The PDK used here is ASAP7 with modified .lib files: the timing, capacitance and power values were changed, while the .lef, .gds and wire RC files are unchanged. All results below are for the modified .lib, and differ from what the original PDK gives.

--- src/rtl/rng_pkg.sv ---
// rng_pkg: shared LFSR constants and the arbiter state encoding for the RNG service.
package rng_pkg;
  localparam int LFSR_W = 8;
  localparam logic [LFSR_W-1:0] LFSR_RESET = 8'h01;
  localparam int TAP_HI = 7;
  localparam int TAP_LO = 5;
  typedef enum logic [1:0] {IDLE, GRANT, STIR} state_t;
endpackage

--- src/rtl/rng_lfsr.sv ---
// rng_lfsr: 8-bit Fibonacci LFSR (x^8 + x^6 + 1) with step and load enables.
// A load has priority over a step; a zero seed is replaced so the register cannot lock up.
module rng_lfsr
  import rng_pkg::*;
(
  input  logic              clk,
  input  logic              rst,
  input  logic              i_step,
  input  logic              i_load,
  input  logic [LFSR_W-1:0] i_data,
  output logic [LFSR_W-1:0] o_lfsr
);
  logic [LFSR_W-1:0] r_lfsr;
  always_ff @(posedge clk or posedge rst) begin
    if (rst) r_lfsr <= LFSR_RESET;
    else if (i_load) r_lfsr <= (i_data == '0) ? LFSR_RESET : i_data;
    else if (i_step) r_lfsr <= {r_lfsr[LFSR_W-2:0], r_lfsr[TAP_HI] ^ r_lfsr[TAP_LO]};
  end
  assign o_lfsr = r_lfsr;
endmodule

--- src/rtl/rng_arbiter.sv ---
// rng_arbiter: round-robin shared random-byte service; the LFSR is stirred STIR steps after each grant.
// Define RNG_SEED_EN to add the seed_we/seed_data load port.
module rng_arbiter
  import rng_pkg::*;
#(
  parameter int NUM_REQ = 2,
  parameter int STIR    = 8
) (
  input  logic               clk,
  input  logic               rst,
  input  logic [NUM_REQ-1:0] req,
  output logic [NUM_REQ-1:0] gnt,
  output logic [7:0]         rdata,
  output logic               rvalid,
  output logic               busy
`ifdef RNG_SEED_EN
  ,
  input  logic               seed_we,
  input  logic [7:0]         seed_data
`endif
);
  localparam int PW = (NUM_REQ > 1) ? $clog2(NUM_REQ) : 1;
  localparam int CW = 4;
  state_t r_state, w_nxt;
  logic [PW-1:0] r_ptr, w_ptr, w_win;
  logic [CW-1:0] r_cnt, w_cnt;
  logic [NUM_REQ-1:0] r_gnt, w_gnt;
  logic [7:0] r_rdata, w_lfsr, w_seed;
  logic r_rvalid, r_busy, w_rvalid, w_step, w_found, w_load;
`ifdef RNG_SEED_EN
  assign w_load = seed_we;
  assign w_seed = seed_data;
`else
  assign w_load = 1'b0;
  assign w_seed = '0;
`endif
  rng_lfsr u_lfsr (
    .clk   (clk),
    .rst   (rst),
    .i_step(w_step),
    .i_load(w_load),
    .i_data(w_seed),
    .o_lfsr(w_lfsr)
  );
  // Scan downward so the set bit nearest to r_ptr (wrapping) is the last one written.
  always_comb begin
    w_found = 1'b0;
    w_win   = '0;
    for (int k = NUM_REQ - 1; k >= 0; k--)
      if (req[(int'(r_ptr) + k) % NUM_REQ]) begin
        w_found = 1'b1;
        w_win   = PW'((int'(r_ptr) + k) % NUM_REQ);
      end
  end
  always_comb begin
    w_nxt    = r_state;
    w_cnt    = r_cnt;
    w_ptr    = r_ptr;
    w_gnt    = '0;
    w_rvalid = 1'b0;
    w_step   = 1'b0;
    case (r_state)
      IDLE: if (w_found) begin
        w_nxt    = GRANT;
        w_gnt    = NUM_REQ'(1) << w_win;
        w_rvalid = 1'b1;
        w_ptr    = PW'((int'(w_win) + 1) % NUM_REQ);
      end
      GRANT: begin
        w_nxt = rng_pkg::STIR;
        w_cnt = CW'(STIR - 1);
      end
      default: begin
        w_step = 1'b1;
        w_cnt  = (r_cnt == '0) ? '0 : r_cnt - 1'b1;
        w_nxt  = (r_cnt == '0) ? IDLE : rng_pkg::STIR;
      end
    endcase
  end
  always_ff @(posedge clk or posedge rst) begin
    if (rst) begin
      r_state  <= IDLE;
      r_cnt    <= '0;
      r_ptr    <= '0;
      r_gnt    <= '0;
      r_rvalid <= 1'b0;
      r_rdata  <= '0;
      r_busy   <= 1'b0;
    end else begin
      r_state  <= w_nxt;
      r_cnt    <= w_cnt;
      r_ptr    <= w_ptr;
      r_gnt    <= w_gnt;
      r_rvalid <= w_rvalid;
      r_busy   <= (w_nxt != IDLE);
      if (w_rvalid) r_rdata <= w_lfsr;
    end
  end
  assign gnt    = r_gnt;
  assign rvalid = r_rvalid;
  assign rdata  = r_rdata;
  assign busy   = r_busy;
endmodule

--- config.mk ---
export PLATFORM = asap7
export DESIGN_NAME = rng_arbiter
export DESIGN_NICKNAME = d
export VERILOG_FILES = /design/src/rtl/rng_pkg.sv /design/src/rtl/rng_lfsr.sv /design/src/rtl/rng_arbiter.sv
export SDC_FILE = /design/constraint.sdc
export NUM_CORES = 1
export LEC_CHECK = 0
export ABC_AREA = 1
export BUFFER_PORTS_ARGS = -buffer_cell BUFx4_ASAP7_75t_R
export CAP_MARGIN = 5
export CORE_MARGIN = 2
export CORE_UTILIZATION = 30
export CORNER = TC
export CTS_BUF_LIST = BUFx2_ASAP7_75t_R
export DETAILED_ROUTE_END_ITERATION = 8
export SETUP_SLACK_MARGIN = 40.0
export SLEW_MARGIN = 15
export SYNTH_ARGS = -nofsm -noshare
export SYNTH_HDL_FRONTEND = slang
export SYNTH_SLANG_ARGS = --single-unit
export TC_NLDM_LIB_FILES = /design/modified/asap7sc7p5t_AO_RVT_TT_nldm_211120.lib /design/modified/asap7sc7p5t_INVBUF_RVT_TT_nldm_220122.lib /design/modified/asap7sc7p5t_OA_RVT_TT_nldm_211120.lib /design/modified/asap7sc7p5t_SIMPLE_RVT_TT_nldm_211120.lib /design/modified/asap7sc7p5t_SEQ_RVT_TT_nldm_220123.lib
--- constraint.sdc ---
# times in ps, capacitances in fF
create_clock -name clk -period 190 [get_ports clk]
set_clock_uncertainty 15 [all_clocks]
set_input_delay 0 -clock clk [delete_from_list [all_inputs] [get_ports clk]]
set_output_delay 0 -clock clk [all_outputs]
set_load 10 [all_outputs]
--- asap7_excerpts/config.mk ---
# Some lines of asap7/config.mk
# A value set with ?= is a default, which the design's own settings replace.
export DONT_USE_CELLS          = *x1p*_ASAP7* *xp*_ASAP7*
export DONT_USE_CELLS          += SDF* ICG*
export PLACE_DENSITY ?= 0.60
export MIN_ROUTING_LAYER       ?= M2
export MIN_CLK_ROUTING_LAYER   ?= M4
export MAX_ROUTING_LAYER       ?= M7
--- asap7_excerpts/tech.lef ---
# Some lines of asap7/lef/asap7_tech_1x_201209.lef
LAYER M1
  TYPE ROUTING ;
  DIRECTION VERTICAL ;
  PITCH 0.036 ;
  WIDTH 0.018 ;
END M1
LAYER M2
  TYPE ROUTING ;
  DIRECTION HORIZONTAL ;
  WIDTH 0.018 ;
  PITCH 0.045 0.036 ;
END M2
LAYER M3
  TYPE ROUTING ;
  DIRECTION VERTICAL ;
  PITCH 0.036 ;
  WIDTH 0.018 ;
END M3
LAYER M4
  TYPE ROUTING ;
  DIRECTION HORIZONTAL ;
  PITCH 0.048 ;
  WIDTH 0.024 ;
END M4
LAYER M5
  TYPE ROUTING ;
  DIRECTION VERTICAL ;
  PITCH 0.048 ;
  WIDTH 0.024 ;
END M5
LAYER M6
  TYPE ROUTING ;
  DIRECTION HORIZONTAL ;
  PITCH 0.064 ;
  WIDTH 0.032 ;
END M6
LAYER M7
  TYPE ROUTING ;
  DIRECTION VERTICAL ;
  PITCH 0.064 ;
  WIDTH 0.032 ;
  TYPE ROUTING ;
  DIRECTION VERTICAL ;
END M7
# Some lines of asap7/lef/asap7sc7p5t_28_R_1x_220121a.lef
SITE asap7sc7p5t
  CLASS CORE ;
  SIZE 0.054 BY 0.270 ;
END asap7sc7p5t
--- asap7_excerpts/setRC.tcl ---
# Some lines of asap7/setRC.tcl
# kohm/um and fF/um, for estimates until the routed wires are extracted.
set_layer_rc -layer M2 -resistance 4.62311E-02 -capacitance 1.84542E-01
set_layer_rc -layer M3 -resistance 3.63251E-02 -capacitance 1.53955E-01
set_layer_rc -layer M4 -resistance 2.03083E-02 -capacitance 1.89434E-01
set_layer_rc -layer M5 -resistance 1.93005E-02 -capacitance 1.71593E-01
set_layer_rc -layer M6 -resistance 1.18619E-02 -capacitance 1.76146E-01
set_layer_rc -layer M7 -resistance 1.25311E-02 -capacitance 1.47030E-01
set_wire_rc -signal -resistance 3.23151E-02 -capacitance 1.73323E-01
set_wire_rc -clock -resistance 5.13971E-02 -capacitance 1.44549E-01
--- asap7_excerpts/modified/cells.lib ---
/* modified .lib (not the original values) */
/* An excerpt, not the whole library; the values are the modified ones that the flow read. It holds,
   for a selection of cell families, the type with the most instances after synthesis. Some cells of
   the worst setup path after layout are included. Some of that path's arcs have their delay table,
   with only the index points near the path's slews and loads. The other tables are samples, cut to
   their first index points. Units and nominal conditions, the same in each file, are given once.
   Everything else is left out. */
/* /design/modified/asap7sc7p5t_AO_RVT_TT_nldm_211120.lib (modified) */
library (asap7sc7p5t_AO_RVT_TT_nldm_211120) {
  delay_model : table_lookup;
  capacitive_load_unit (1,ff);
  leakage_power_unit : "1pW";
  time_unit : "1ps";
  voltage_unit : "1V";
  input_threshold_pct_fall : 50;
  input_threshold_pct_rise : 50;
  nom_voltage : 0.7;
  output_threshold_pct_fall : 50;
  output_threshold_pct_rise : 50;
  slew_lower_threshold_pct_fall : 10;
  slew_lower_threshold_pct_rise : 10;
  slew_upper_threshold_pct_fall : 90;
  slew_upper_threshold_pct_rise : 90;
  lu_table_template (delay_template_7x7_x1) {
    variable_1 : input_net_transition;
    variable_2 : total_output_net_capacitance;
  }
  power_lut_template (power_template_7x7_x1) {
    variable_1 : input_transition_time;
    variable_2 : total_output_net_capacitance;
  }
  cell (AO21x1_ASAP7_75t_R) {
    area : 0.08748;
    leakage_power () {
      value : 88.5731;
    }
    pin (Y) {
      direction : output;
      function : "(A1 * A2) + (B)";
      timing () {
        related_pin : "A1";
        timing_sense : positive_unate;
        timing_type : combinational;
        cell_rise (delay_template_7x7_x1) {
          index_1 ("5, 10, 20");
          index_2 ("0.72, 1.44");
          values ( \
            "9.92881, 11.8776", \
            "10.5886, 12.5364", \
            "11.8004, 13.7503" \
          );
        }
      }
      internal_power () {
        related_pin : "B";
        when : "(!A1 * !A2)";
        rise_power (power_template_7x7_x1) {
          index_1 ("5, 10, 20");
          index_2 ("0.72, 1.44, 2.88");
          values ( \
            "0.0596325, 0.0620243, 0.0639825", \
            "0.0571781, 0.0594348, 0.061465", \
            "0.0547732, 0.0566752, 0.0592372" \
          );
        }
      }
    }
    pin (A1) {
      direction : input;
      capacitance : 0.689471;
    }
    pin (A2) {
      direction : input;
      capacitance : 0.706825;
    }
    pin (B) {
      direction : input;
      capacitance : 0.707714;
    }
  }
}
/* /design/modified/asap7sc7p5t_INVBUF_RVT_TT_nldm_220122.lib (modified) */
library (asap7sc7p5t_INVBUF_RVT_TT_nldm_211120) {
  lu_table_template (delay_template_7x7_x1) {
    variable_1 : input_net_transition;
    variable_2 : total_output_net_capacitance;
  }
  cell (BUFx12f_ASAP7_75t_R) {
    area : 0.26244;
    pin (Y) {
      direction : output;
      function : "A";
      timing () {
        related_pin : "A";
        timing_sense : positive_unate;
        timing_type : combinational;
        cell_rise (delay_template_7x7_x1) {
          index_1 ("5, 10, 20");
          index_2 ("5.76, 11.52");
          values ( \
            "15.0343, 17.5974", \
            "16.7914, 19.3515", \
            "19.9921, 22.5399" \
          );
        }
      }
    }
    pin (A) {
      direction : input;
      capacitance : 2.13202;
    }
  }
  cell (BUFx3_ASAP7_75t_R) {
    area : 0.08748;
    leakage_power () {
      value : 147.338;
    }
    pin (Y) {
      direction : output;
      function : "A";
    }
    pin (A) {
      direction : input;
      capacitance : 0.572927;
    }
  }
  cell (BUFx6f_ASAP7_75t_R) {
    area : 0.1458;
    pin (Y) {
      direction : output;
      function : "A";
      timing () {
        related_pin : "A";
        timing_sense : positive_unate;
        timing_type : combinational;
        cell_fall (delay_template_7x7_x1) {
          index_1 ("10, 20, 40");
          index_2 ("2.88, 5.76");
          values ( \
            "17.5089, 19.7368", \
            "21.0478, 23.2441", \
            "27.001, 29.3063" \
          );
        }
      }
    }
    pin (A) {
      direction : input;
      capacitance : 1.09461;
    }
  }
  cell (INVx1_ASAP7_75t_R) {
    area : 0.04374;
    leakage_power () {
      value : 23.0215;
    }
    pin (Y) {
      direction : output;
      function : "!A";
    }
    pin (A) {
      direction : input;
      capacitance : 0.52074;
    }
  }
  cell (INVx5_ASAP7_75t_R) {
    area : 0.10206;
    pin (Y) {
      direction : output;
      function : "!A";
      timing () {
        related_pin : "A";
        timing_sense : negative_unate;
        timing_type : combinational;
        cell_rise (delay_template_7x7_x1) {
          index_1 ("5, 10");
          index_2 ("2.88, 5.76");
          values ( \
            "5.71237, 7.94694", \
            "7.39106, 9.68228" \
          );
        }
      }
    }
    pin (A) {
      direction : input;
      capacitance : 2.44229;
    }
  }
}
/* /design/modified/asap7sc7p5t_OA_RVT_TT_nldm_211120.lib (modified) */
library (asap7sc7p5t_OA_RVT_TT_nldm_211120) {
  lu_table_template (delay_template_7x7_x1) {
    variable_1 : input_net_transition;
    variable_2 : total_output_net_capacitance;
  }
  power_lut_template (power_template_7x7_x1) {
    variable_1 : input_transition_time;
    variable_2 : total_output_net_capacitance;
  }
  cell (OAI21x1_ASAP7_75t_R) {
    area : 0.11664;
    leakage_power () {
      value : 81.2493;
    }
    pin (Y) {
      direction : output;
      function : "(!A1 * !A2) + (!B)";
      timing () {
        related_pin : "A1";
        timing_sense : negative_unate;
        timing_type : combinational;
        cell_rise (delay_template_7x7_x1) {
          index_1 ("5, 10");
          index_2 ("0.72, 1.44");
          values ( \
            "8.78186, 11.2042", \
            "10.0713, 12.518" \
          );
        }
      }
      internal_power () {
        related_pin : "B";
        when : "(!A1 * A2)";
        rise_power (power_template_7x7_x1) {
          index_1 ("5, 10, 20");
          index_2 ("0.72, 1.44");
          values ( \
            "0.200609, 0.202764", \
            "0.194766, 0.198668", \
            "0.192227, 0.193367" \
          );
        }
      }
    }
    pin (A1) {
      direction : input;
      capacitance : 1.00116;
    }
    pin (A2) {
      direction : input;
      capacitance : 0.857247;
    }
    pin (B) {
      direction : input;
      capacitance : 1.12562;
    }
  }
}
/* /design/modified/asap7sc7p5t_SIMPLE_RVT_TT_nldm_211120.lib (modified) */
library (asap7sc7p5t_SIMPLE_RVT_TT_nldm_211120) {
  lu_table_template (delay_template_7x7_x1) {
    variable_1 : input_net_transition;
    variable_2 : total_output_net_capacitance;
  }
  cell (AND2x2_ASAP7_75t_R) {
    area : 0.08748;
    leakage_power () {
      value : 119.829;
    }
    pin (Y) {
      direction : output;
      function : "(A * B)";
      timing () {
        related_pin : "A";
        timing_sense : positive_unate;
        timing_type : combinational;
        cell_rise (delay_template_7x7_x1) {
          index_1 ("5, 10");
          index_2 ("1.44, 2.88");
          values ( \
            "14.1276, 16.7327", \
            "15.0082, 17.6054" \
          );
        }
      }
    }
    pin (A) {
      direction : input;
      capacitance : 0.468826;
    }
    pin (B) {
      direction : input;
      capacitance : 0.510532;
    }
  }
  cell (NAND2x1_ASAP7_75t_R) {
    area : 0.08748;
    leakage_power () {
      value : 58.3907;
    }
    pin (Y) {
      direction : output;
      function : "(!A) + (!B)";
      timing () {
        related_pin : "A";
        timing_sense : negative_unate;
        timing_type : combinational;
        cell_rise (delay_template_7x7_x1) {
          index_1 ("5, 10, 20");
          index_2 ("0.72, 1.44");
          values ( \
            "7.78283, 10.006", \
            "9.06937, 11.3655", \
            "11.813, 14.0659" \
          );
        }
      }
    }
    pin (A) {
      direction : input;
      capacitance : 1.15851;
    }
    pin (B) {
      direction : input;
      capacitance : 1.15869;
    }
  }
  cell (NOR2x1_ASAP7_75t_R) {
    area : 0.08748;
    leakage_power () {
      value : 39.3901;
    }
    pin (Y) {
      direction : output;
      function : "(!A * !B)";
      timing () {
        related_pin : "A";
        timing_sense : negative_unate;
        timing_type : combinational;
        cell_rise (delay_template_7x7_x1) {
          index_1 ("5, 10");
          index_2 ("0.72, 1.44, 2.88");
          values ( \
            "7.88173, 10.2644, 14.9582", \
            "9.15863, 11.5601, 16.2783" \
          );
        }
      }
    }
    pin (A) {
      direction : input;
      capacitance : 1.15156;
    }
    pin (B) {
      direction : input;
      capacitance : 1.16976;
    }
  }
  cell (TIEHIx1_ASAP7_75t_R) {
    area : 0.04374;
    leakage_power () {
      value : 0.605015;
    }
    pin (H) {
      direction : output;
      function : "1";
    }
  }
  cell (XOR2x2_ASAP7_75t_R) {
    area : 0.16038;
    leakage_power () {
      value : 143.577;
    }
    pin (Y) {
      direction : output;
      function : "(A * !B) + (!A * B)";
      timing () {
        related_pin : "A";
        timing_sense : positive_unate;
        timing_type : combinational;
        when : "!B";
        cell_rise (delay_template_7x7_x1) {
          index_1 ("5, 10");
          index_2 ("1.44, 2.88, 5.76");
          values ( \
            "17.246, 20.1708, 25.1835", \
            "18.1491, 21.072, 26.0846" \
          );
        }
      }
    }
    pin (A) {
      direction : input;
      capacitance : 1.00371;
    }
    pin (B) {
      direction : input;
      capacitance : 1.05951;
    }
  }
}
/* /design/modified/asap7sc7p5t_SEQ_RVT_TT_nldm_220123.lib (modified) */
library (asap7sc7p5t_SEQ_RVT_TT_nldm_220123) {
  lu_table_template (delay_template_7x7) {
    variable_1 : input_net_transition;
    variable_2 : total_output_net_capacitance;
  }
  power_lut_template (passive_power_template_7x1) {
    variable_1 : input_transition_time;
  }
  cell (DFFASRHQNx1_ASAP7_75t_R) {
    area : 0.37908;
    leakage_power () {
      value : 112.536;
    }
    pin (QN) {
      direction : output;
      function : "IQN";
      timing () {
        related_pin : "CLK";
        timing_sense : non_unate;
        timing_type : rising_edge;
        cell_fall (delay_template_7x7) {
          index_1 ("10, 20, 40");
          index_2 ("1.44, 2.88");
          values ( \
            "42.4991, 48.9512", \
            "44.884, 51.3374", \
            "48.9061, 55.3615" \
          );
        }
      }
    }
    pin (CLK) {
      direction : input;
      capacitance : 0.407351;
      internal_power () {
        when : "(!D * !RESETN * !SETN * !QN)";
        rise_power (passive_power_template_7x1) {
          index_1 ("5, 10");
          values ( \
            "0.221622, 0.21921" \
          );
        }
      }
    }
    pin (D) {
      direction : input;
      capacitance : 0.494278;
    }
    pin (RESETN) {
      direction : input;
      capacitance : 0.651015;
    }
    pin (SETN) {
      direction : input;
      capacitance : 0.949916;
    }
    ff (IQN,IQNN) {
      clear : "!SETN";
      clocked_on : "CLK";
      next_state : "!D";
      preset : "!RESETN";
    }
  }
}
# results with the modified .lib
The excerpt's cells in the synthesized netlist

Instances and area:

| cell type                    | count | area (µm²) |
|---|---|---|
| DFFASRHQNx1                  | 26    | 9.856 |
| INVx1                        | 16    | 0.700 |
| AO21x1                       | 14    | 1.225 |
| OAI21x1                      | 12    | 1.400 |
| AND2x2                       | 10    | 0.875 |
| NAND2x1                      | 4     | 0.350 |
| XOR2x2                       | 3     | 0.481 |
| BUFx3                        | 3     | 0.262 |
| NOR2x1                       | 2     | 0.175 |
| BUFx12f                      | 1     | 0.262 |
| TIEHIx1                      | 1     | 0.044 |
| types not in the excerpt (8) | 19    | 2.114 |
| total                        | 111   | 17.744 |

Cell delays on the worst setup path of the routed design

With extracted wires. A load is pins plus wire; the timer also models wire resistance, so a delay can differ from the table's value at that load.

Kind: register to output
Clock arrival at the launching flip-flop: 48.0 ps

Arcs:

| cell type   | arc       | transitions  | input wire delay (ps) | input slew (ps) | load capacitance (fF) | cell delay (ps) | output arrival (ps) |
|---|---|---|---|---|---|---|---|
| DFFASRHQNx1 | CLK to QN | rise to fall | 0.0                   | 39.3            | 1.87                  | 50.6            | 98.5 |
| BUFx6f      | A to Y    | fall to fall | 0.3                   | 22.6            | 3.49                  | 22.1            | 120.9 |
| INVx5       | A to Y    | fall to rise | 0.5                   | 9.2             | 3.14                  | 7.2             | 128.6 |
| BUFx12f     | A to Y    | rise to rise | 0.4                   | 8.1             | 10.42                 | 17.6            | 146.6 |

Arrival: 148.0 ps
Required time: 175.0 ps
Path slack: 27.0 ps

# results with the modified .lib
==> impl_results.md <==
* Outcome: finished clean
* Area of the multi-input gates at about 6.5 sq um
* Worst hold path class: in -> reg
* Starting Density at 0.3197
* Synth Flop Type: DFFASRHQNx1
* CTS H-tree lvls at 1
* Routed len/inst at around 1.5 um
* Period utilization at 0.8580
* IO Count at 16
* Fill cell count at roughly 270
* Final Hold Viols at 0
* Fin nets at approximately 190
* Root buf cell: BUFx2
* Clock Sinks at 26
* WL final at 341 um
* CTS tree: built
* Least-Margin Pin Slew at between 90 and 100 ps
* Total negative setup slack at 0 ps
* DIE AREA at 136.7 sq um
* Vias at about 1200
* Dpl hpwl at ~240 um
* Synth area leaders: DFFASRHQNx1, OAI21x1, AO21x1, AOI21x1, AND2x2
* Kind of critical path: reg -> out
* Number of buffers created by CTS at 3
* Vias in the first global route at 1110
* Core Area at between 50 and 60 sq um
* Area grow syn2layout at 42.07%
* PD cells at 37730 nW/um^2
* Fin crit period at around 160 ps
* Min Hold Slack at 3.779 ps
* Asr flop ratio synth at 1.000
* Max VDD drop at 0.006536 V
* Max cap viols at 0
* CP endpoint kind: primary output
* Pin count of the biggest net entering global routing at 14
* Syn Area/Cell at ~0.16 sq um
* Flops & latches, synth at 26
* Chip Height at about 12 um
* Reg area at about 10 sq um
* 1st-pass router iterations at 4
* # DRC at 0
* Static leakage at between 10 and 15 nW
* Antenna Cells at 0
* FP Rows at 27
* Clock Path Buffers at 2
* Max Fclk at about 6000 MHz
* Share of the synthesized area in the top cell type at 0.5555
* Clock slew at reported path FFs at 39 ps
* Synth cell types at 19
* Arrival time at the worst endpoint at around 150 ps
* I/O Buffers at 15
* Share of cells above drive strength 1 at 0.4302
* Setup violations, final at 0
* Slew margin rel. at 0.6998
* Largest area contributor in the netlist: DFFASRHQNx1
* Initial DRC Count at between 40 and 50
* Worst skew pair latency at around 48 ps
* Overall routing resource usage at 0.03106
* Ys Warns at 1
* First-pass GRT wire length at about 550 um
* GPL Wtd Cong at roughly 0.54
* WP data required at between 150 and 200 ps
* Max-slew violation count at 0
* Seq/Total Area, Yosys at 0.5555
* Most frequent cell after synthesis: DFFASRHQNx1
* Synth Instances at between 100 and 150
* RSZ-0062 raised after global routing: yes
* Synth cell count leaders: DFFASRHQNx1, INVx1, AO21x1, OAI21x1
* Synthesized area at around 18 sq um
* Total grt overflow at 0
* Via/cell ratio at slightly above 5
* Die width at ~12 um
* Critical Path Start Type: flip-flop
* Antenna-violating nets left at 0
* Crit-path max FO at 2
-- flip-flops by register name, summed over array words and instances, names as in the netlist --
| name | flops |
|---|---|
| r_ptr | 1 |
| r_cnt | 4 |
| rvalid | 1 |
| busy | 1 |
| rdata | 8 |
| gnt | 2 |
| u_lfsr.o_lfsr | 8 |
| r_state | 1 |
-- layout make-up --
cell class / count / share of cell area
Sequential cell: 26 / 0.3910
Timing Repair Buffer: 44 / 0.1914
Tie cell: 26 / 0.04511
Clock buffer: 3 / 0.008676
Inverter: 19 / 0.04338
Multi-Input combinational cell: 61 / 0.2580
Tap cell: 54 / 0.06246
-- final timing paths --
path                                              startpoint                      endpoint  slack, ps  cells past startpoint
worst max-delay path                        rvalid$_DFF_PP0_                        rvalid         27                      3
worst min-delay path                                  req[0]             r_ptr$_DFFE_PP0P_          4                      6
worst max register to register          r_state[1]$_DFF_PP0_          rdata[3]$_DFFE_PP0P_         35                      3
worst min register to register  u_lfsr.o_lfsr[7]$_DFFE_PP0N_          rdata[7]$_DFFE_PP0P_         24                      1
max in group asynchronous                                rst  u_lfsr.o_lfsr[7]$_DFFE_PP0N_         78                      6
min in group asynchronous                                rst              gnt[1]$_DFF_PP0_         18                      5
-- kinds of logic after synthesis --
family | Yosys count | share of synthesized area
flip-flops | 26 | 0.5555
other | 1 | 0.002465
AO/OA/AOI/OAI | 36 | 0.2136
XOR/XNOR | 3 | 0.02712
buffers and inverters | 24 | 0.08381
AND/OR/NAND/NOR | 21 | 0.1175
-- critical path, stage by stage, from the launching register on --
cell,delay [ps]
DFFASRHQNx1,51
BUFx6f,22
INVx5,7
BUFx12f,18
-- per-stage QoR --
stage | setup slack, ps | area, sq um | instances | total power [mW] | util
after floorplan | 39.29 | 18.85 | 136 | 0.6945 | -
after global placement | 40.73 | 22.09 | 207 | 0.7778 | 0.3980
after detailed placement | 35.04 | 22.09 | 207 | 0.7853 | 0.3980
after CTS | 26.92 | 24.25 | 227 | 0.9073 | 0.4368
after global routing | 20.42 | 25.21 | 233 | 0.9909 | 0.4542
final | 26.98 | 25.21 | 233 | 0.9510 | 0.4542
-- cell usage in the layout, fill, tap and decap left out --
master	Yosys	final
NOR2x1	2	2
BUFx12f	1	1
TIEHIx1	1	26
XOR2x2	3	3
NOR2x2	1	1
NAND3x1	1	1
NAND2x1	4	4
AOI21x1	10	10
NAND2x2	2	3
AND2x2	10	10
INVx1	16	6
BUFx4	0	3
INVx5	0	1
INVx2	2	10
AO21x1	14	14
BUFx2	1	11
INVx3	1	2
OAI21x1	12	12
DFFASRHQNx1	26	26
AND3x1	1	1
BUFx6f	0	15
BUFx3	3	17
-- metal layers --
layer | wire [um] | global-route usage | vias up
M7 | 0 | 0 | -
M5 | 4 | 0.007194 | 0
M2 | 143 | 0.07436 | 696
M1 | - | - | 457
M6 | 0 | 0 | 0
M4 | 24 | 0.01138 | 11
M3 | 168 | 0.05829 | 43
-- report_power, final --
| part | switching, mW | internal [mW] | total [mW] |
|---|---|---|---|
| sequential | 0.0739 | 0.224 | 0.298 |
| clock | 0.0419 | 0.0136 | 0.0555 |
| combinational | 0.367 | 0.231 | 0.598 |
| total | 0.482 | 0.469 | 0.951 |
-- repair_timing --
action                                  in CTS  in global routing
cloned                                       1                  0
gates resized for setup                     21                 21
setup buffers                                9                  5
hold buffers                                 7                  1
pin swaps                                    1                  0
endpoints found under the hold margin       22                  2
endpoints found under the setup margin      20                 26
No activity file was read; power rests on OpenSTA's default activity.
